--- src/rtl/snake_input_ctrl_if.sv ---
// Button inputs, halt and heading/step outputs of the snake input controller.
// Master drives the buttons and halt; the controller is the slave.
interface snake_input_ctrl_if;
    logic       BtnU;
    logic       BtnD;
    logic       BtnL;
    logic       BtnR;
    logic       BtnC;
    logic       halt;
    logic [1:0] dir;
    logic       step;
    logic       paused;
    logic       pend_valid;

    modport master (
        output BtnU, BtnD, BtnL, BtnR, BtnC, halt,
        input  dir, step, paused, pend_valid
    );

    modport slave (
        input  BtnU, BtnD, BtnL, BtnR, BtnC, halt,
        output dir, step, paused, pend_valid
    );
endinterface

--- src/rtl/snake_input_ctrl.sv ---
// Debounces the board buttons, queues heading changes, owns pause and emits the game step strobe.
// Latency: a held button becomes a press DB_CYCLES+3 edges after first sampling; requests apply on the next step.
// No backpressure: inputs are sampled every cycle and step is a one-cycle strobe the core must take.
module snake_input_ctrl #(
    parameter logic [19:0] DB_CYCLES   = 20'd1000000,
    parameter logic [25:0] TICK_CYCLES = 26'd25000000
) (
    input  logic              board_clk,
    input  logic              reset,
    snake_input_ctrl_if.slave io
);
    localparam logic [19:0] DB_LAST   = DB_CYCLES - 20'd1;
    localparam logic [25:0] TICK_LAST = TICK_CYCLES - 26'd1;
    localparam int BU = 0;
    localparam int BD = 1;
    localparam int BL = 2;
    localparam int BR = 3;
    localparam int BC = 4;

    logic [4:0]       btn_raw;
    logic [4:0]       s1_q, s1_d, s2_q, s2_d;
    logic [4:0]       stab_q, stab_d, stab_r_q, stab_r_d, stab_rr_q, stab_rr_d;
    logic [4:0]       press_q, press_d;
    logic [4:0][19:0] cnt_q, cnt_d;
    logic [25:0]      tcnt_q, tcnt_d;
    logic             step_q, step_d;
    logic             paused_q, paused_d;
    logic             pend_vld_q, pend_vld_d;
    logic [1:0]       dir_q, dir_d;
    logic [1:0]       pend_q, pend_d;
    logic             req_vld;
    logic [1:0]       req_dir;
    logic             req_ok;
    logic             running;

    assign btn_raw = {io.BtnC, io.BtnR, io.BtnL, io.BtnD, io.BtnU};

    always_comb begin
        s1_d   = btn_raw;
        s2_d   = s1_q;
        stab_d = stab_q;
        cnt_d  = cnt_q;
        for (int b = 0; b < 5; b++) begin
            if (s2_q[b] != stab_q[b]) begin
                if (cnt_q[b] == DB_LAST) begin
                    stab_d[b] = s2_q[b];
                    cnt_d[b]  = '0;
                end else begin
                    cnt_d[b] = cnt_q[b] + 20'd1;
                end
            end else begin
                cnt_d[b] = '0;
            end
        end
        // Extra retiming stage places the press pulse DB_CYCLES+3 edges after the input is first sampled.
        stab_r_d  = stab_q;
        stab_rr_d = stab_r_q;
        press_d   = stab_r_q & ~stab_rr_q;
    end

    always_comb begin
        req_vld = |press_q[BR:BU];
        req_dir = 2'b11;
        if (press_q[BU]) begin
            req_dir = 2'b00;
        end else if (press_q[BD]) begin
            req_dir = 2'b01;
        end else if (press_q[BL]) begin
            req_dir = 2'b10;
        end
        // Heading codes pair up so that flipping bit 0 gives the opposite heading.
        req_ok = req_vld && (req_dir != dir_q) && (req_dir != (dir_q ^ 2'b01));
    end

    always_comb begin
        running    = ~paused_q & ~io.halt;
        tcnt_d     = tcnt_q;
        step_d     = 1'b0;
        dir_d      = dir_q;
        pend_d     = pend_q;
        pend_vld_d = pend_vld_q;
        paused_d   = paused_q;

        if (running) begin
            if (tcnt_q == TICK_LAST) begin
                tcnt_d = '0;
                step_d = 1'b1;
                if (pend_vld_q) begin
                    dir_d      = pend_q;
                    pend_vld_d = 1'b0;
                end
            end else begin
                tcnt_d = tcnt_q + 26'd1;
            end
        end else begin
            tcnt_d = '0;
        end

        // A request landing on a step edge must survive that step, so it is applied after the step.
        if (req_ok) begin
            pend_d     = req_dir;
            pend_vld_d = 1'b1;
        end

        if (io.halt) begin
            paused_d = 1'b1;
        end else if (press_q[BC]) begin
            paused_d = ~paused_q;
            if (!paused_q) begin
                tcnt_d = '0;
            end
        end
    end

    always_ff @(posedge board_clk) begin
        if (reset) begin
            s1_q       <= '0;
            s2_q       <= '0;
            stab_q     <= '0;
            stab_r_q   <= '0;
            stab_rr_q  <= '0;
            press_q    <= '0;
            cnt_q      <= '0;
            tcnt_q     <= '0;
            step_q     <= 1'b0;
            paused_q   <= 1'b1;
            pend_vld_q <= 1'b0;
            dir_q      <= 2'b11;
            pend_q     <= 2'b00;
        end else begin
            s1_q       <= s1_d;
            s2_q       <= s2_d;
            stab_q     <= stab_d;
            stab_r_q   <= stab_r_d;
            stab_rr_q  <= stab_rr_d;
            press_q    <= press_d;
            cnt_q      <= cnt_d;
            tcnt_q     <= tcnt_d;
            step_q     <= step_d;
            paused_q   <= paused_d;
            pend_vld_q <= pend_vld_d;
            dir_q      <= dir_d;
            pend_q     <= pend_d;
        end
    end

    assign io.dir        = dir_q;
    assign io.step       = step_q;
    assign io.paused     = paused_q;
    assign io.pend_valid = pend_vld_q;
endmodule

--- src/flat_wrapper.sv ---
// flat-port wrapper written by rule: the top's interface ports become plain ports
module snake_input_ctrl_flat 
#(
    parameter logic [19:0] DB_CYCLES   = 20'd1000000,
    parameter logic [25:0] TICK_CYCLES = 26'd25000000
)
  (board_clk, reset, io_BtnU, io_BtnD, io_BtnL, io_BtnR, io_BtnC, io_halt, io_dir, io_step, io_paused, io_pend_valid);
  snake_input_ctrl_if io_i ();
  input  logic board_clk;
  input  logic reset;
  input wire logic [$bits(io_i.BtnU)-1:0] io_BtnU;
  input wire logic [$bits(io_i.BtnD)-1:0] io_BtnD;
  input wire logic [$bits(io_i.BtnL)-1:0] io_BtnL;
  input wire logic [$bits(io_i.BtnR)-1:0] io_BtnR;
  input wire logic [$bits(io_i.BtnC)-1:0] io_BtnC;
  input wire logic [$bits(io_i.halt)-1:0] io_halt;
  output wire logic [$bits(io_i.dir)-1:0] io_dir;
  output wire logic [$bits(io_i.step)-1:0] io_step;
  output wire logic [$bits(io_i.paused)-1:0] io_paused;
  output wire logic [$bits(io_i.pend_valid)-1:0] io_pend_valid;
  assign io_i.BtnU = io_BtnU;
  assign io_i.BtnD = io_BtnD;
  assign io_i.BtnL = io_BtnL;
  assign io_i.BtnR = io_BtnR;
  assign io_i.BtnC = io_BtnC;
  assign io_i.halt = io_halt;
  assign io_dir = io_i.dir;
  assign io_step = io_i.step;
  assign io_paused = io_i.paused;
  assign io_pend_valid = io_i.pend_valid;
  snake_input_ctrl #(.DB_CYCLES(DB_CYCLES), .TICK_CYCLES(TICK_CYCLES)) u_core (.board_clk(board_clk), .reset(reset), .io(io_i));
endmodule
--- config.mk ---
export PLATFORM = ihp-sg13g2
export DESIGN_NAME = snake_input_ctrl_flat
export DESIGN_NICKNAME = d
export VERILOG_FILES = /design/src/rtl/snake_input_ctrl_if.sv /design/src/rtl/snake_input_ctrl.sv /design/src/flat_wrapper.sv
export SDC_FILE = /design/constraint.sdc
export NUM_CORES = 1
export LEC_CHECK = 0
export ABC_AREA = 1
export BUFFER_PORTS_ARGS = -buffer_cell sg13g2_buf_2
export CAP_MARGIN = 20
export CORE_MARGIN = 25
export CORE_UTILIZATION = 55
export CTS_CLUSTER_DIAMETER = 40
export DETAILED_ROUTE_END_ITERATION = 7
export PLACE_DENSITY = 0.78
export SETUP_SLACK_MARGIN = 0.1
export SLEW_MARGIN = 20
export SYNTH_ARGS = -nofsm -noshare
export SYNTH_HDL_FRONTEND = slang
export SYNTH_SLANG_ARGS = --single-unit
--- constraint.sdc ---
create_clock -name board_clk -period 1.6 [get_ports board_clk]
set_input_delay 0.32 -clock board_clk [delete_from_list [all_inputs] [get_ports board_clk]]
set_output_delay 0.32 -clock board_clk [all_outputs]
set_load 0.03 [all_outputs]
--- ihp-sg13g2_excerpts/config.mk ---
# From ihp-sg13g2/config.mk (excerpt)
# A value set with ?= is a default, which the design's own settings replace.
export DONT_USE_CELLS += \
sg13g2_lgcp_1 \
sg13g2_sighold \
sg13g2_slgcp_1 \
sg13g2_dfrbp_2
export IO_PLACER_V ?= Metal2
export IO_PLACER_H ?= Metal3
export CORE_MARGIN ?= 17.5
export PLACE_DENSITY ?= 0.65
export MIN_ROUTING_LAYER    ?= Metal2
export MAX_ROUTING_LAYER    ?= Metal5
--- ihp-sg13g2_excerpts/tech.lef ---
# From ihp-sg13g2/lef/sg13g2_tech.lef (excerpt)
LAYER Metal1
  TYPE ROUTING ;
  DIRECTION HORIZONTAL ;
  PITCH 0.42 ;
  WIDTH 0.16 ;
END Metal1
LAYER Metal2
  TYPE ROUTING ;
  DIRECTION VERTICAL ;
  PITCH 0.48 ;
  WIDTH 0.20 ;
END Metal2
LAYER Metal3
  TYPE ROUTING ;
  DIRECTION HORIZONTAL ;
  PITCH 0.42 ;
  WIDTH 0.20 ;
END Metal3
LAYER Metal4
  TYPE ROUTING ;
  DIRECTION VERTICAL ;
  PITCH 0.48 ;
  WIDTH 0.20 ;
END Metal4
LAYER Metal5
  TYPE ROUTING ;
  DIRECTION HORIZONTAL ;
  PITCH 0.42 ;
  WIDTH 0.20 ;
END Metal5
# From ihp-sg13g2/lef/sg13g2_stdcell.lef (excerpt)
SITE CoreSite
  CLASS CORE ;
  SIZE 0.48 BY 3.78 ;
END CoreSite
--- ihp-sg13g2_excerpts/setRC.tcl ---
# From ihp-sg13g2/setRC.tcl (excerpt)
# kohm/um and pF/um, for estimates until the routed wires are extracted.
set_layer_rc -layer Metal2 -resistance 2.53519E-03 -capacitance 1.69121E-04
set_layer_rc -layer Metal3 -resistance 1.54329E-03 -capacitance 1.82832E-04
set_layer_rc -layer Metal4 -resistance 6.31424E-04 -capacitance 1.66454E-04
set_layer_rc -layer Metal5 -resistance 6.84051E-04 -capacitance 8.57431E-05
set_wire_rc -signal -resistance 2.07259E-03 -capacitance 1.73072E-04
set_wire_rc -clock -resistance 2.48603E-03 -capacitance 1.44812E-04
--- ihp-sg13g2_excerpts/cells.lib ---
/* Parts of the Liberty data used for synthesis and timing (excerpt, values as in the source).
   Cells: for some kinds of gate, the type with the most instances after synthesis (run 1). Some
   cells of the worst setup path after layout (run 1) are included. Some of that path's arcs have
   their delay table, in full. Everything else is left out. */
/* ihp-sg13g2/lib/sg13g2_stdcell_typ_1p20V_25C.lib */
library (sg13g2_stdcell_typ_1p20V_25C) {
  delay_model : table_lookup;
  capacitive_load_unit (1,pf);
  leakage_power_unit : "1pW";
  time_unit : "1ns";
  voltage_unit : "1V";
  nom_temperature : 25;
  nom_voltage : 1.2;
  operating_conditions (sg13g2_stdcell_typ_1p20V_25C) {
    process : 1;
    temperature : 25;
    voltage : 1.2;
  }
  lu_table_template (TIMING_DELAY_7x7ds1) {
    variable_1 : input_net_transition;
    variable_2 : total_output_net_capacitance;
  }
  cell (sg13g2_buf_2) {
    area : 9.072;
    pin (X) {
      direction : "output";
      function : "A";
      timing () {
        related_pin : "A";
        timing_sense : positive_unate;
        timing_type : combinational;
        cell_fall (TIMING_DELAY_7x7ds1) {
          index_1 ("0.0186, 0.0966, 0.174, 0.3294, 0.6408, 1.263, 2.5074");
          index_2 ("0.001, 0.0468, 0.078, 0.1296, 0.216, 0.36, 0.6");
          values ( \
            "0.0610477, 0.122568, 0.157706, 0.215185, 0.311077, 0.470558, 0.736255", \
            "0.0973287, 0.160149, 0.195372, 0.252816, 0.348678, 0.508213, 0.773823", \
            "0.121182, 0.185907, 0.221283, 0.278717, 0.374545, 0.533945, 0.799671", \
            "0.154834, 0.224317, 0.259635, 0.317004, 0.4127, 0.572011, 0.837483", \
            "0.200369, 0.278554, 0.314848, 0.371552, 0.466412, 0.625818, 0.890958", \
            "0.25536, 0.348347, 0.386094, 0.442896, 0.537948, 0.696205, 0.961124", \
            "0.323575, 0.436744, 0.478766, 0.539276, 0.635419, 0.794093, 1.05872" \
          );
        }
      }
    }
    pin (A) {
      direction : "input";
      capacitance : 0.00261926;
      rise_capacitance : 0.002663;
      fall_capacitance : 0.00257552;
    }
  }
  cell (sg13g2_dfrbpq_1) {
    area : 48.9888;
    cell_leakage_power : 510.516;
    pin (Q) {
      direction : "output";
      function : "IQ";
    }
    pin (CLK) {
      direction : "input";
      capacitance : 0.00276968;
      rise_capacitance : 0.00296935;
      fall_capacitance : 0.00253673;
    }
    pin (D) {
      direction : "input";
      capacitance : 0.00141962;
      rise_capacitance : 0.00140953;
      fall_capacitance : 0.00142972;
    }
    pin (RESET_B) {
      direction : "input";
      capacitance : 0.00508666;
      rise_capacitance : 0.00509659;
      fall_capacitance : 0.00507838;
    }
    ff (IQ,IQN) {
      clear : "RESET_B'";
      clocked_on : "CLK";
      next_state : "D";
    }
  }
  cell (sg13g2_inv_1) {
    area : 5.4432;
    cell_leakage_power : 63.0032;
    pin (Y) {
      direction : "output";
      function : "!(A)";
    }
    pin (A) {
      direction : "input";
      capacitance : 0.00286745;
      rise_capacitance : 0.0029192;
      fall_capacitance : 0.00281571;
    }
  }
  cell (sg13g2_inv_2) {
    area : 7.2576;
    pin (Y) {
      direction : "output";
      function : "!(A)";
      timing () {
        related_pin : "A";
        timing_sense : negative_unate;
        timing_type : combinational;
        cell_rise (TIMING_DELAY_7x7ds1) {
          index_1 ("0.0186, 0.0966, 0.174, 0.3294, 0.6408, 1.263, 2.5074");
          index_2 ("0.001, 0.0468, 0.078, 0.1296, 0.216, 0.36, 0.6");
          values ( \
            "0.0178818, 0.0843021, 0.127549, 0.198992, 0.318416, 0.517816, 0.849262", \
            "0.0336635, 0.126716, 0.171697, 0.243441, 0.362913, 0.562381, 0.893961", \
            "0.0413265, 0.160105, 0.210484, 0.285225, 0.40538, 0.604393, 0.936297", \
            "0.0504743, 0.212087, 0.275556, 0.362528, 0.490817, 0.692684, 1.02415", \
            "0.0607632, 0.287058, 0.372857, 0.486796, 0.641531, 0.862875, 1.20346", \
            "0.0707555, 0.383972, 0.507, 0.661913, 0.86813, 1.14253, 1.5285", \
            "0.0768273, 0.504002, 0.678295, 0.903117, 1.18919, 1.56176, 2.05379" \
          );
        }
      }
    }
    pin (A) {
      direction : "input";
      capacitance : 0.00567488;
      rise_capacitance : 0.0057764;
      fall_capacitance : 0.00557335;
    }
  }
  cell (sg13g2_nand2_1) {
    area : 7.2576;
    cell_leakage_power : 81.2456;
    pin (Y) {
      direction : "output";
      function : "!(A*B)";
    }
    pin (A) {
      direction : "input";
      capacitance : 0.00288593;
      rise_capacitance : 0.00292764;
      fall_capacitance : 0.00284422;
    }
    pin (B) {
      direction : "input";
      capacitance : 0.00297812;
      rise_capacitance : 0.00309603;
      fall_capacitance : 0.0028602;
    }
  }
  cell (sg13g2_nand2_2) {
    area : 10.8864;
    pin (Y) {
      direction : "output";
      function : "!(A*B)";
      timing () {
        related_pin : "B";
        timing_sense : negative_unate;
        timing_type : combinational;
        cell_fall (TIMING_DELAY_7x7ds1) {
          index_1 ("0.0186, 0.0966, 0.174, 0.3294, 0.6408, 1.263, 2.5074");
          index_2 ("0.001, 0.0468, 0.078, 0.1296, 0.216, 0.36, 0.6");
          values ( \
            "0.0335398, 0.133185, 0.199677, 0.309473, 0.493418, 0.799786, 1.31017", \
            "0.0573555, 0.170153, 0.237361, 0.347459, 0.53152, 0.838136, 1.34871", \
            "0.0707263, 0.201703, 0.271956, 0.383336, 0.567648, 0.874229, 1.38559", \
            "0.0874377, 0.253501, 0.332187, 0.450887, 0.638709, 0.946017, 1.45676", \
            "0.109149, 0.33448, 0.431088, 0.567201, 0.771483, 1.08904, 1.60204", \
            "0.141235, 0.454795, 0.580609, 0.752435, 0.993675, 1.34648, 1.8855", \
            "0.190172, 0.620193, 0.797667, 1.02807, 1.33693, 1.76615, 2.37824" \
          );
        }
      }
    }
    pin (A) {
      direction : "input";
      capacitance : 0.00559162;
      rise_capacitance : 0.00568422;
      fall_capacitance : 0.00549903;
    }
    pin (B) {
      direction : "input";
      capacitance : 0.00571313;
      rise_capacitance : 0.00595231;
      fall_capacitance : 0.00547395;
    }
  }
  cell (sg13g2_nor2_1) {
    area : 7.2576;
    cell_leakage_power : 82.9235;
    pin (Y) {
      direction : "output";
      function : "!(A+B)";
    }
    pin (A) {
      direction : "input";
      capacitance : 0.00304068;
      rise_capacitance : 0.00301218;
      fall_capacitance : 0.00306918;
    }
    pin (B) {
      direction : "input";
      capacitance : 0.00291906;
      rise_capacitance : 0.00299277;
      fall_capacitance : 0.00284534;
    }
  }
}
# [Word level (Yosys, flattened, before mapping)]
# Cells that the tools add are included.
[word_totals] reg_bits=163 out_inout_bits=5 elab_cells=83 inputBits=8
[op_classes] reduce_logical=19 n_mux=12 n_eq_ne=13 add_sub_neg=6 bitwise_logic=12
[op_table] op="26-bit 2-to-1 mux" count=5
[op_table] op="20-bit by 1-bit adder with 20-bit output (second input constant)" count=5
[op_table] op="20-bit == test (second input constant)" count=5
[op_table] op="26-bit by 1-bit adder with 26-bit output (second input constant)" count=1
[op_table] op="26-bit by 25-bit == test with 1-bit output (second input constant)" count=1
[op_table] op="3-bit OR reduction" count=5
[op_table] op="2-bit AND reduction" count=6
[op_table] op="1-bit inverter" count=9
[op_table] op="5-bit AND" count=1
[op_table] op="1-bit 2-to-1 mux" count=5
[op_table] op="1-bit != test" count=5
[op_table] op="5-bit inverter" count=1
[op_table] op="2-bit 2-to-1 mux" count=2
[op_table] op="2-bit != test" count=2
[op_table] op="2-bit nonzero test" count=2
[op_table] op="2-bit OR reduction" count=2
[op_table] op="4-bit OR reduction" count=1
[op_table] op="3-bit AND reduction" count=1
[op_table] op="1-bit logical AND" count=2
[op_table] op="1-bit AND" count=1

# [Logic depth before layout (Yosys ltp)]
# Gate-level depths: netlist (run 1).
[logic_depth] depth_word=8 ltp_mapped=17 mapped_depth_nobuf=17

# [Least setup slack after synthesis (run 1)]
# No wires, ideal clock.
[synth_timing] path_kind="register to register" from="reg u_core.tcnt_q[0]" to="reg u_core.tcnt_q[25]" arrival_time_ps=1536 setup_ps=120 setup_slack_ps=-56 stages_incl_launch_ff=12 path_buffers=0 t_required_ps=1480 period_less_slack_ps=1656 cell_sequence="dfrbpq_1 > nand2_2 > nor3_2 > nand4_1 > nor3_2 > nand4_1 > nor3_2 > nand3_1 > nor3_2 > nand2_2 > nand2b_2 > nor2b_2"
[synth_between] elab_chain_len=6 word_cells_on_any_way=7 classes_between="1 x add/sub; 1 x eq/ne; 5 x mux"
[synth_lines] element="from (decl)" line_no="snake_input_ctrl.sv:25" text="logic [25:0] tcnt_q, tcnt_d;"
[synth_lines] element="from (signal assigned)" line_no="snake_input_ctrl.sv:138" text="tcnt_q <= tcnt_d;"
[synth_lines] element="26-bit by 1-bit adder with 26-bit output or 26-bit by 25-bit == test with 1-bit output (tied branches)" line_no="snake_input_ctrl.sv:93, snake_input_ctrl.sv:85"
[synth_lines] element="26-bit 2-to-1 mux (*)" line_no="snake_input_ctrl.sv:85" text="if (tcnt_q == TICK_LAST) begin"
[synth_lines] element="26-bit 2-to-1 mux (*)" line_no="snake_input_ctrl.sv:84" text="if (running) begin"
[synth_lines] element="26-bit 2-to-1 mux" line_no="snake_input_ctrl.sv:109" text="if (!paused_q) begin"
[synth_lines] element="26-bit 2-to-1 mux" line_no="snake_input_ctrl.sv:107" text="end else if (press_q[BC]) begin"
[synth_lines] element="26-bit 2-to-1 mux (*)" line_no="snake_input_ctrl.sv:105" text="if (io.halt) begin"
# Every way passes the cells marked *; elsewhere a longest branch is shown, timed or not.
# A chain may end at the register's enable or synchronous reset.

# [Worst setup path in the final report (run 1)]
[layout_timing] from="reg u_core.cnt_q[81] (netlist name)" to="reg u_core.cnt_q[84] (netlist name)"
[layout_between] elab_chain_len=2 word_cells_on_any_way=3 classes_between="1 x add/sub; 1 x eq/ne; 1 x reduce/logical"
[layout_lines] element="from (decl)" line_no="snake_input_ctrl.sv:24" text="logic [4:0][19:0] cnt_q, cnt_d;"
[layout_lines] element="from (signal assigned)" line_no="snake_input_ctrl.sv:137" text="cnt_q <= cnt_d;"
[layout_lines] element="parallel branches: the longest is 2 deep, another holds 20-bit by 1-bit adder with 20-bit output"
# Several ways; the timed one is not identified.

# [Use of the excerpt's cells after synthesis (run 1)]
[synth_cell_usage] cell_type="dfrbpq_1" count=163 area_um2=7985.2
[synth_cell_usage] cell_type="nor2_1" count=154 area_um2=1117.7
[synth_cell_usage] cell_type="inv_1" count=110 area_um2=598.8
[synth_cell_usage] cell_type="nand2_1" count=60 area_um2=435.5
[synth_cell_usage] cell_type="nand2_2" count=13 area_um2=141.5
[synth_cell_usage] cell_type="inv_2" count=1 area_um2=7.3
[synth_cell_usage] cell_type="types not in the excerpt (23)" count=297 area_um2=2917.6
[synth_cell_usage] cell_type="total" count=798 area_um2=13203.4

# [Cell delays on the worst setup path of the routed design (run 1)]
# Loads are pin plus wire capacitance. Wire resistance can move a delay away from a plain table lookup.
[layout_launch] path_kind="register to register" launch_clk_at_ns=0.3670
[layout_path_arcs] cell_type="dfrbpq_2" arc="CLK->Q" edge_in_out="rise->rise" input_wire_delay_ns=0.0000 in_slew_ns=0.0255 output_load_pF=0.0132 arc_delay_ns=0.1899
[layout_path_arcs] cell_type="nand2_2" arc="B->Y" edge_in_out="rise->fall" input_wire_delay_ns=0.0002 in_slew_ns=0.0404 output_load_pF=0.0131 arc_delay_ns=0.0674
[layout_path_arcs] cell_type="nor2b_2" arc="A->Y" edge_in_out="fall->rise" input_wire_delay_ns=0.0001 in_slew_ns=0.0524 output_load_pF=0.0083 arc_delay_ns=0.0624
[layout_path_arcs] cell_type="buf_2" arc="A->X" edge_in_out="rise->rise" input_wire_delay_ns=0.0001 in_slew_ns=0.0560 output_load_pF=0.0099 arc_delay_ns=0.0876
[layout_path_arcs] cell_type="nand2_2" arc="A->Y" edge_in_out="rise->fall" input_wire_delay_ns=0.0002 in_slew_ns=0.0326 output_load_pF=0.0123 arc_delay_ns=0.0572
[layout_path_arcs] cell_type="buf_1" arc="A->X" edge_in_out="fall->fall" input_wire_delay_ns=0.0002 in_slew_ns=0.0524 output_load_pF=0.0046 arc_delay_ns=0.0758
[layout_path_arcs] cell_type="buf_1" arc="A->X" edge_in_out="fall->fall" input_wire_delay_ns=0.0001 in_slew_ns=0.0250 output_load_pF=0.0054 arc_delay_ns=0.0663
[layout_path_arcs] cell_type="buf_1" arc="A->X" edge_in_out="fall->fall" input_wire_delay_ns=0.0001 in_slew_ns=0.0265 output_load_pF=0.0055 arc_delay_ns=0.0671
[layout_path_arcs] cell_type="buf_1" arc="A->X" edge_in_out="fall->fall" input_wire_delay_ns=0.0001 in_slew_ns=0.0267 output_load_pF=0.0070 arc_delay_ns=0.0708
[layout_path_arcs] cell_type="buf_1" arc="A->X" edge_in_out="fall->fall" input_wire_delay_ns=0.0001 in_slew_ns=0.0309 output_load_pF=0.0082 arc_delay_ns=0.0757
[layout_path_arcs] cell_type="buf_1" arc="A->X" edge_in_out="fall->fall" input_wire_delay_ns=0.0002 in_slew_ns=0.0346 output_load_pF=0.0084 arc_delay_ns=0.0777
[layout_path_arcs] cell_type="buf_1" arc="A->X" edge_in_out="fall->fall" input_wire_delay_ns=0.0001 in_slew_ns=0.0352 output_load_pF=0.0053 arc_delay_ns=0.0702
[layout_path_arcs] cell_type="buf_2" arc="A->X" edge_in_out="fall->fall" input_wire_delay_ns=0.0000 in_slew_ns=0.0263 output_load_pF=0.0100 arc_delay_ns=0.0767
[layout_path_arcs] cell_type="buf_2" arc="A->X" edge_in_out="fall->fall" input_wire_delay_ns=0.0001 in_slew_ns=0.0280 output_load_pF=0.0075 arc_delay_ns=0.0741
[layout_path_arcs] cell_type="buf_1" arc="A->X" edge_in_out="fall->fall" input_wire_delay_ns=0.0001 in_slew_ns=0.0248 output_load_pF=0.0037 arc_delay_ns=0.0620
[layout_path_arcs] cell_type="buf_1" arc="A->X" edge_in_out="fall->fall" input_wire_delay_ns=0.0000 in_slew_ns=0.0218 output_load_pF=0.0041 arc_delay_ns=0.0617
[layout_path_arcs] cell_type="buf_1" arc="A->X" edge_in_out="fall->fall" input_wire_delay_ns=0.0000 in_slew_ns=0.0227 output_load_pF=0.0062 arc_delay_ns=0.0673
[layout_path_arcs] cell_type="buf_1" arc="A->X" edge_in_out="fall->fall" input_wire_delay_ns=0.0001 in_slew_ns=0.0287 output_load_pF=0.0073 arc_delay_ns=0.0725
[layout_path_arcs] cell_type="buf_1" arc="A->X" edge_in_out="fall->fall" input_wire_delay_ns=0.0001 in_slew_ns=0.0320 output_load_pF=0.0072 arc_delay_ns=0.0737
[layout_path_arcs] cell_type="inv_2" arc="A->Y" edge_in_out="fall->rise" input_wire_delay_ns=0.0001 in_slew_ns=0.0318 output_load_pF=0.0164 arc_delay_ns=0.0444
[layout_path_arcs] cell_type="nor2_2" arc="B->Y" edge_in_out="rise->fall" input_wire_delay_ns=0.0001 in_slew_ns=0.0414 output_load_pF=0.0108 arc_delay_ns=0.0400
[layout_path_arcs] cell_type="nor3_2" arc="A->Y" edge_in_out="fall->rise" input_wire_delay_ns=0.0002 in_slew_ns=0.0326 output_load_pF=0.0074 arc_delay_ns=0.1030
[layout_path_end] arrival_time_ns=2.0128 t_required_ns=1.8285 setup_slack_ns=-0.1843

==> flow_summary.toml, run 1 <==
[run_status]
outcome = "finished with violations"
violations = "max-fanout violations, negative setup slack"

[power_and_ir_drop]
pwr-share-seq_pct = 55.5
leakagePower_uw = 0.435
p_sw_uw = 1420
swShare_pct = 14.3
intPower_uw = 8540
power_frac_comb_pct = 1.0
ir_drop_mv = 20.3
powerDensity_nw_per_um2 = 542
p_clk_share_pct = 43.5
fin_total_pwr_uw = 9960

[global_routing]
grtUsageTotal_pct = 6.60
antenna_found_initial = 0
grt_pass1_vias = 6094
grt_pass1_wl_um = 33900
grt_max_degree = 17
overflow = 0

[worst_hold_path]
hold_path.class = "in2reg"

[critical_path]
worstPathArrival_ns = 2.01
path_class = "reg2reg"
path_buf_inv = 16
cp-start-kind = "flop"
r2r_setup_slack_ns = -0.18
critPathMaxStageDelay_ns = 0.19
required_ns = 1.83
crit_path_max_fanout = 2
crit_family = "buffers and inverters"
crit_path_end = "u_core.cnt_q[84]$_SDFF_PP0_"
crit_slowest_cell = "dfrbpq_2"
r2r-start = "u_core.cnt_q[81]$_SDFF_PP0_"
reg2regPathDepth = 21
path_common_cell = "buf_1"
crit_path_end_kind = "flop"
timing.rr.end = "u_core.cnt_q[84]$_SDFF_PP0_"
crit_chain = "nand2_2, nor2b_2, buf_2, nand2_2, buf_1, buf_1, buf_1, buf_1, buf_1, buf_1, buf_1, buf_2, buf_2, buf_1, buf_1, buf_1, buf_1, buf_1, inv_2, nor2_2, nor3_2"
crit_path_start = "u_core.cnt_q[81]$_SDFF_PP0_"
cp.depth = 21

[floorplanning]
row_count = 40
start_util_pct = 56.7
taps = 0
core_area_sq_um = 23300
die_x_um = 205
die_area_sq_um = 42000
die-height_um = 205
io_pins = 13

[timing]
finClkSkew_ns = 0.00554
timing.hold.ws_ns = 0.104
slew_headroom_pct = 87.1
min_period_ns = 1.78
finalHoldViolCount = 0
max_freq_mhz = 560
setup_viol = 14
drv_fanout = 1
fin_ws_ns = -0.184
period_share_pct = 112
rsz0062_at_grt = "true"
tightest_slew_ns = 0.324
fin_tns_setup_ns = -1.22
slew_violations = 0

[route]
routed_via_density = 5.18
drtIter0Drc = 367
wirelength_um = 22700
antenna_left = 0
wl_per_cell_um = 18.3
dr.pass1.iters = 5
drc_errors = 0
vias = 6433

[layout]
num-fill-cells = 894
drive_gt1_share_pct = 22.9
regArea_sq_um = 8010
nets = 1246
antenna-diode-count = 0
multi_input_area_sq_um = 5070
utilization_pct = 78.9
syn_to_final_growth_pct = 39.2

[place]
place_congestion = 0.474
port_buffers = 12
dpl.hpwl_um = 12300

[cts]
clk_latency_ns = 0.37
root_buffer = "buf_8"
ctsLongestPathBuffers = 3
holdBufCountCts = 0
clk_pin_slew_ns = 0.03
cts.sinks = 163
cts_tree = "done"
cts_buffers = 49
htreeDepth = 5

[synthesis]
yosys_warnings = 1
synthCells = 798
ys_ff_latch = 163
synth_cell_types = 29
syn_area_sq_um = 13200
syn_area_per_cell_sq_um = 16.5
ys_seq_area_share_pct = 60.5

[job]
cap_violations = 0
[final cells by class]
cell class                 instances  share of cell area (%)
sequential                       163                    43.6
multi-input combinational        509                    27.6
timing repair buffer             241                    10.4
clock buffer                      53                    8.34
tie                              163                    6.44
inverter                         111                    3.56
clock inverter                     3                  0.0889
[routing by layer]
metal	up-vias	share of wire [%]	wire, um	track usage [%]
Metal5	-	0.097	22	0
Metal1	3427	-	-	-
Metal4	2	5.7	1310	0
Metal3	202	36	8210	9.37
Metal2	2802	58	13200	18.0
[cell usage after synthesis]
library cell | instances | area, sq um
a21o_1 | 1 | 12.7
a21oi_1 | 22 | 200
and2_1 | 8 | 72.6
and3_1 | 2 | 25.4
buf_1 | 14 | 102
dfrbpq_1 | 163 | 7990
inv_1 | 110 | 599
inv_2 | 1 | 7.26
nand2_1 | 60 | 435
nand2_2 | 13 | 142
nand2b_1 | 5 | 45.4
nand2b_2 | 1 | 14.5
nand3_1 | 22 | 200
nand3b_1 | 2 | 25.4
nand4_1 | 9 | 98.0
nor2_1 | 154 | 1120
nor2_2 | 2 | 21.8
nor2b_1 | 28 | 254
nor2b_2 | 14 | 178
nor3_1 | 117 | 1060
nor3_2 | 14 | 229
nor4_1 | 11 | 120
nor4_2 | 1 | 21.8
o21ai_1 | 18 | 163
or2_1 | 1 | 9.07
or4_1 | 2 | 29.0
tiehi | 1 | 7.26
xnor2_1 | 1 | 14.5
xor2_1 | 1 | 14.5
[kinds of logic after synthesis]
group | Yosys count | share of synthesized area, %
and+or+nand+nor | 466 | 31.0
DFF | 163 | 60.5
buffers and inverters | 125 | 5.36
AOI/OAI and AO/OA | 41 | 2.84
xor gates and xnor gates | 2 | 0.220
other | 1 | 0.0550
[how the worst min path moves through the flow]
stage | start | endpoint | slack (ns) | cells after the start
after floorplan | u_core.stab_rr_q[4]$_SDFF_PP0_ | u_core.press_q[4]$_SDFF_PP0_ | 0.22 | 1
after global placement | u_core.stab_rr_q[0]$_SDFF_PP0_ | u_core.press_q[0]$_SDFF_PP0_ | 0.22 | 1
after detailed placement | u_core.stab_rr_q[4]$_SDFF_PP0_ | u_core.press_q[4]$_SDFF_PP0_ | 0.23 | 1
after CTS | io_BtnL | u_core.s1_q[2]$_SDFF_PP0_ | 0.08 | 2
after global routing | io_BtnC | u_core.s1_q[4]$_SDFF_PP0_ | 0.08 | 2
final | io_BtnL | u_core.s1_q[2]$_SDFF_PP0_ | 0.10 | 2
[cell usage in the layout (no fill, tap or decap), types with 4 or more instances in the layout]
cell type	instances
buf_16	16
dfrbpq_2	14
nand2_1	36
dfrbpq_1	149
buf_1	195
inv_1	96
nand2_2	37
nor2_1	123
nor3_2	51
nand4_1	9
nor4_1	6
nor3_1	80
nor2b_2	21
nor2b_1	21
buf_2	44
o21ai_1	18
nand3_1	22
nand2b_1	4
and2_1	6
nor4_2	6
a21oi_1	20
inv_2	15
nor2_2	33
tiehi	163
buf_8	37
[power by group through the flow]
stage	Combinational, uW	Clock [uW]	Sequential [uW]
final	99.8	4330	5530
after global routing	115	4580	5530
after CTS	87.2	4390	5530
after detailed placement	86.4	0	5580
after global placement	85.7	0	5580
after floorplan	66.2	0	5580
[state kept, by name, indices dropped and copies added (netlist names)]
register              count
u_core.cnt_q            100
u_core.tcnt_q            26
u_core.press_q            5
u_core.s1_q               5
u_core.s2_q               5
u_core.stab_q             5
u_core.stab_r_q           5
u_core.stab_rr_q          5
u_core.io.dir             2
u_core.pend_q             2
u_core.io.paused          1
u_core.io.pend_valid      1
u_core.io.step            1
[worst register-to-register path, stage by stage (launching register included)]
cell and delay (ns):
dfrbpq_2 0.19, nand2_2 0.07, nor2b_2 0.06, buf_2 0.09
nand2_2 0.06, buf_1 0.08, buf_1 0.07, buf_1 0.07
buf_1 0.07, buf_1 0.08, buf_1 0.08, buf_1 0.07
buf_2 0.08, buf_2 0.07, buf_1 0.06, buf_1 0.06
buf_1 0.07, buf_1 0.07, buf_1 0.07, inv_2 0.04
nor2_2 0.04, nor3_2 0.10
[repair_timing]
action                     CTS  global route
setup buffers              123            56
gates resized for setup     12           133
setup endpoints to repair   27            74
pin swaps                   36            62
[stage by stage]
step | cell area (sq um) | cells | worst slack [ns]
2_1_floorplan | 14500 | 960 | -0.0457
4_1_cts | 17400 | 1187 | 0.0337
3_3_place_gp | 14900 | 1008 | -0.00124
6_report | 18400 | 1243 | -0.184
3_5_place_dp | 14900 | 1008 | -0.0558
5_1_grt | 18400 | 1243 | -0.270
Power figures use the tool's default switching activity.
==> inputs of run 2 (changes only) <==
Settings changed: RECOVER_POWER set to 50.
==> flow_summary.toml, run 2 (synthesis results as in run 1) <==
[run_status]
outcome = "finished with violations"
violations = "max-fanout violations, negative setup slack"

[layout]
regMostFlops = "u_core.cnt_q"
final_common_cell = "buf_1"
utilization_pct = 78.6
syn_to_final_growth_pct = 38.7
largestRegisters = "u_core.cnt_q x100, u_core.tcnt_q x26"
final_cell_mix = "buf_1 (201), tiehi (163), dfrbpq_1 (149)"
antenna-diode-count = 0
num-fill-cells = 903
largest_reg_flops = 100
nets = 1246
drive_gt1_share_pct = 21.9

[timing]
fin_tns_setup_ns = -1.35
min_period_ns = 1.79
slew_violations = 0
finalHoldViolCount = 0
tightest_slew_ns = 0.569
period_share_pct = 112
finClkSkew_ns = 0.00501
max_freq_mhz = 560
slew_headroom_pct = 77.3
drv_fanout = 1
fin_ws_ns = -0.186
setup_viol = 19
rsz0062_at_grt = "true"

[cts]
holdBufCountCts = 0
ctsLongestPathBuffers = 3
htreeDepth = 5
cts.sinks = 163
clk_latency_ns = 0.37
clk_pin_slew_ns = 0.03
root_buffer = "buf_8"
cts_tree = "done"
cts_buffers = 49

[floorplanning]
row_count = 40
start_util_pct = 56.7
core_area_sq_um = 23300
die_area_sq_um = 42000
io_pins = 13
taps = 0
die-height_um = 205
die_x_um = 205

[power_and_ir_drop]
leakagePower_uw = 0.437
p_clk_share_pct = 43.5
intPower_uw = 8540
pwr-share-seq_pct = 55.5
fin_total_pwr_uw = 9960
ir_drop_mv = 20.4
powerDensity_nw_per_um2 = 544
p_sw_uw = 1420
power_frac_comb_pct = 1.0
swShare_pct = 14.3

[worst_hold_path]
hold_path.class = "in2reg"

[critical_path]
crit_slowest_cell = "dfrbpq_2"
critPathMaxStageDelay_ns = 0.19
required_ns = 1.83
crit_chain = "nand2_2, nor2b_2, buf_2, nand2_2, buf_1, buf_1, buf_1, buf_1, buf_1, buf_1, buf_1, buf_2, buf_2, buf_1, buf_1, buf_1, buf_1, buf_1, inv_2, nor2_2, nor3_2"
path_common_cell = "buf_1"
crit_family = "buffers and inverters"
crit_path_end_kind = "flop"
worstPathArrival_ns = 2.01
path_buf_inv = 16
cp-start-kind = "flop"
crit_path_max_fanout = 2
path_class = "reg2reg"

[route]
drtIter0Drc = 352
routed_via_density = 5.17
vias = 6421
wl_per_cell_um = 18.3
antenna_left = 0
dr.pass1.iters = 5
drc_errors = 0
wirelength_um = 22700

[global_routing]
grt_pass1_vias = 6094
grtUsageTotal_pct = 6.60
grt_max_degree = 17
overflow = 0
grt_pass1_wl_um = 33900
antenna_found_initial = 0

[place]
pre_cts_ws_ns = -0.0558
dpl.hpwl_um = 12300
port_buffers = 12
place_congestion = 0.474

[job]
cap_violations = 0
## run 2: changes by cell type in the layout (fill, tap and decap cells not counted)
cell     before  now
buf_1       195  201
buf_2        44   38
nor4_1        6   10
nor4_2        6    2
nor2b_1      21   23
nor2b_2      21   19
nand2_1      36   37
nand2_2      37   36
## run 2: path summary, 6_finish.rpt
| check | from | end | slack [ns] | cells after the start |
|---|---|---|---|---|
| min reg2reg | u_core.stab_rr_q[3]$_SDFF_PP0_ | u_core.press_q[3]$_SDFF_PP0_ | 0.23 | 1 |
| min | io_BtnL | u_core.s1_q[2]$_SDFF_PP0_ | 0.10 | 2 |
| max | u_core.cnt_q[81]$_SDFF_PP0_ | u_core.cnt_q[84]$_SDFF_PP0_ | -0.19 | 21 |
| max reg2reg | u_core.cnt_q[81]$_SDFF_PP0_ | u_core.cnt_q[84]$_SDFF_PP0_ | -0.19 | 21 |
## run 2: metrics by stage
stage | instance area [sq um] | std cells | hold slack [ns]
6_report | 18300 | 1243 | 0.105
5_1_grt | 18300 | 1243 | 0.0777
4_1_cts | 17400 | 1187 | 0.0833
3_5_place_dp | 14900 | 1008 | 0.228
3_3_place_gp | 14900 | 1008 | 0.225
2_1_floorplan | 14500 | 960 | 0.221
## run 2: routing by layer
metal,routed length [um],GRT usage (%),up-vias
Metal5,13,0,-
Metal4,1240,0,2
Metal3,8200,9.37,179
Metal2,13300,18.0,2811
Metal1,-,-,3429
## run 2: final cells by class
| class | count | area (sq um) | share of cell area (%) |
|---|---|---|---|
| multi-input cells | 509 | 5020 | 27.4 |
| inverters | 111 | 655 | 3.58 |
| flip-flops and latches | 163 | 8010 | 43.7 |
| clock buffers | 53 | 1530 | 8.37 |
| clock inverters | 3 | 16.3 | 0.0892 |
| tie cells | 163 | 1180 | 6.46 |
| repair buffers | 241 | 1900 | 10.4 |
## run 2: what timing repair did
item	CTS	global route
endpoints found under the hold margin	0	0
setup endpoints to repair	27	74
pin swaps	36	62
gates cloned	0	0
setup buffers	123	56
gates resized for setup	12	133
## run 2: worst register-to-register path, stage delays in order, from the launching register on
cell,delay [ns]
dfrbpq_2,0.19
nand2_2,0.07
nor2b_2,0.06
buf_2,0.09
nand2_2,0.06
buf_1,0.08
buf_1,0.07
buf_1,0.07
buf_1,0.07
buf_1,0.08
buf_1,0.08
buf_1,0.07
buf_2,0.08
buf_2,0.07
buf_1,0.06
buf_1,0.06
buf_1,0.06
buf_1,0.07
buf_1,0.08
inv_2,0.05
nor2_2,0.04
nor3_2,0.10
## run 2: power by group through the flow
stage | registers, uW | logic [uW] | clock network, uW
4_1_cts | 5530 | 87.2 | 4390
3_5_place_dp | 5580 | 86.4 | 0
2_1_floorplan | 5580 | 66.2 | 0
3_3_place_gp | 5580 | 85.7 | 0
6_report | 5530 | 99.7 | 4330
5_1_grt | 5530 | 115 | 4580
==> inputs of run 3 (changes only) <==
Settings changed: CELL_PAD_IN_SITES_DETAIL_PLACEMENT set to 1, CELL_PAD_IN_SITES_GLOBAL_PLACEMENT set to 1, CORE_UTILIZATION 55 to 45, PLACE_DENSITY 0.78 to unset, PLACE_DENSITY_LB_ADDON set to 0.1.
==> flow_summary.toml, run 3 (synthesis results as in run 1) <==
[route]
dr.pass1.iters = 4
wl_metal2_um = 20900
routed_via_density = 5.30
dr_wl_metal3_um = 10000
vias = 7077
wl_metal4_um = 1580
top_layer = "Metal4"
drtIter0Drc = 354
wirelength_um = 32500
antenna_left = 0
drc_errors = 0
wl_per_cell_um = 24.4

[cts]
htreeDepth = 5
cts_tree = "done"
clk_pin_slew_ns = 0.03
root_buffer = "buf_8"
clk_latency_ns = 0.37
cts.sinks = 163
cts_buffers = 49
ctsLongestPathBuffers = 3
holdBufCountCts = 0

[critical_path]
r2r_setup_slack_ns = -0.24
worstPathArrival_ns = 2.06
crit_path_end_kind = "flop"
cp-start-kind = "flop"
timing.rr.end = "u_core.cnt_q[42]$_SDFF_PP0_"
r2r-start = "u_core.cnt_q[42]$_SDFF_PP0_"
path_class = "reg2reg"
reg2regPathDepth = 19
required_ns = 1.82
crit_path_max_fanout = 2

[global_routing]
grt_pass1_wl_um = 43100
antenna_found_initial = 0
grt_pass1_vias = 6872
grtUsageTotal_pct = 7.43
grt_max_degree = 17
overflow = 0

[timing]
fin_ws_ns = -0.243
timing.hold.ws_ns = 0.101
slew_headroom_pct = 89.0
period_share_pct = 115
setup_viol = 52
rsz0062_at_grt = "true"
slew_violations = 0
drv_fanout = 1
finClkSkew_ns = 0.00876
min_period_ns = 1.84
tightest_slew_ns = 0.277
finalHoldViolCount = 0
max_freq_mhz = 543

[power_and_ir_drop]
powerDensity_nw_per_um2 = 514
leakagePower_uw = 0.511
ir_drop_mv = 18.3

[layout]
syn_to_final_growth_pct = 48.2
nets = 1340
final_cell_mix = "buf_1 (239), tiehi (163), dfrbpq_1 (146)"
final_common_cell = "buf_1"
antenna-diode-count = 0
largestRegisters = "u_core.cnt_q x100, u_core.tcnt_q x26"
num-fill-cells = 1834
regMostFlops = "u_core.cnt_q"
drive_gt1_share_pct = 27.2
utilization_pct = 69.0
largest_reg_flops = 100

[job]
cap_violations = 0

[worst_hold_path]
hp-start = "io_BtnC"
hold_path_end = "u_core.s1_q[4]$_SDFF_PP0_"
hold_path.class = "in2reg"
holdPathStages = 2

[floorplanning]
die_area_sq_um = 49000
core_area_sq_um = 28300
start_util_pct = 46.6
row_count = 44
die_x_um = 221
io_pins = 13
taps = 0
die-height_um = 221

[place]
place_congestion = 0.464
port_buffers = 12
dpl.hpwl_um = 15000

[run_status]
violations = "max-fanout violations, negative setup slack"
outcome = "finished with violations"
-- run 3: cell types whose count changed in the layout (fill, tap and decap cells not counted), sizes merged --
cell  previous run  this run
buf            294       387
-- run 3: repair_timing --
action,4_1_cts,5_1_grt
setup buffers,196,73
pin swaps,41,67
setup endpoints to repair,46,100
gates resized for setup,41,219
gates cloned,0,0
-- run 3: worst max path at each step --
stage / start / end / slack, ns / cells past startpoint
floorplan: u_core.tcnt_q[0]$_SDFF_PP0_ / u_core.tcnt_q[25]$_SDFF_PP0_ / -0.05 / 11
global placement: u_core.tcnt_q[0]$_SDFF_PP0_ / u_core.tcnt_q[24]$_SDFF_PP0_ / -0.0002 / 11
detailed placement: u_core.cnt_q[80]$_SDFF_PP0_ / u_core.cnt_q[99]$_SDFF_PP0_ / -0.11 / 14
CTS: u_core.cnt_q[1]$_SDFF_PP0_ / u_core.cnt_q[18]$_SDFF_PP0_ / 0.008 / 16
global route: u_core.cnt_q[80]$_SDFF_PP0_ / u_core.cnt_q[97]$_SDFF_PP0_ / -0.34 / 16
finish: u_core.cnt_q[42]$_SDFF_PP0_ / u_core.cnt_q[42]$_SDFF_PP0_ / -0.24 / 19
-- run 3: critical path, stage by stage (launching register included) --
cell	delay [ns]
dfrbpq_2	0.20
nor2b_2	0.10
buf_1	0.08
buf_2	0.09
buf_8	0.08
buf_8	0.07
buf_8	0.07
buf_8	0.07
buf_8	0.07
buf_8	0.07
buf_8	0.07
buf_8	0.07
buf_8	0.07
buf_8	0.07
buf_8	0.07
buf_8	0.07
buf_1	0.06
buf_2	0.08
buf_1	0.07
nor3_2	0.15
-- run 3: layer usage --
| layer | vias to the layer above | global-route usage (%) |
|---|---|---|
| Metal3 | 174 | 8.91 |
| Metal1 | 3624 | - |
| Metal4 | 0 | 0.344 |
| Metal5 | - | 0 |
| Metal2 | 3279 | 22.0 |
-- run 3: final cells by class --
cell class | instances | area, sq um | share of cell area, %
sequential | 163 | 8020 | 41.0
multi-input combinational | 509 | 5180 | 26.5
timing repair buffer | 335 | 2980 | 15.2
clock buffer | 52 | 1530 | 7.80
tie | 163 | 1180 | 6.05
inverter | 111 | 671 | 3.43
clock inverter | 3 | 16.3 | 0.0835
-- run 3: power by group --
group,switching (uW),internal (uW),total [uW]
logic,90.8,23.2,114
clock network,1410,2990,4400
registers,4.69,5530,5530
total,1510,8540,10000
-- run 3: metrics by stage --
stage	worst slack [ns]	setup TNS, ns	total power [uW]	instance area [sq um]	cells
floorplan	-0.0457	-0.111	5640	14500	960
global placement	-0.000184	-0.000184	5660	14900	1012
detailed placement	-0.106	-0.854	5660	14900	1012
CTS	0.00824	0	10000	18000	1263
global route	-0.342	-14.25	10300	19600	1336
finish	-0.243	-5.49	10000	19600	1336
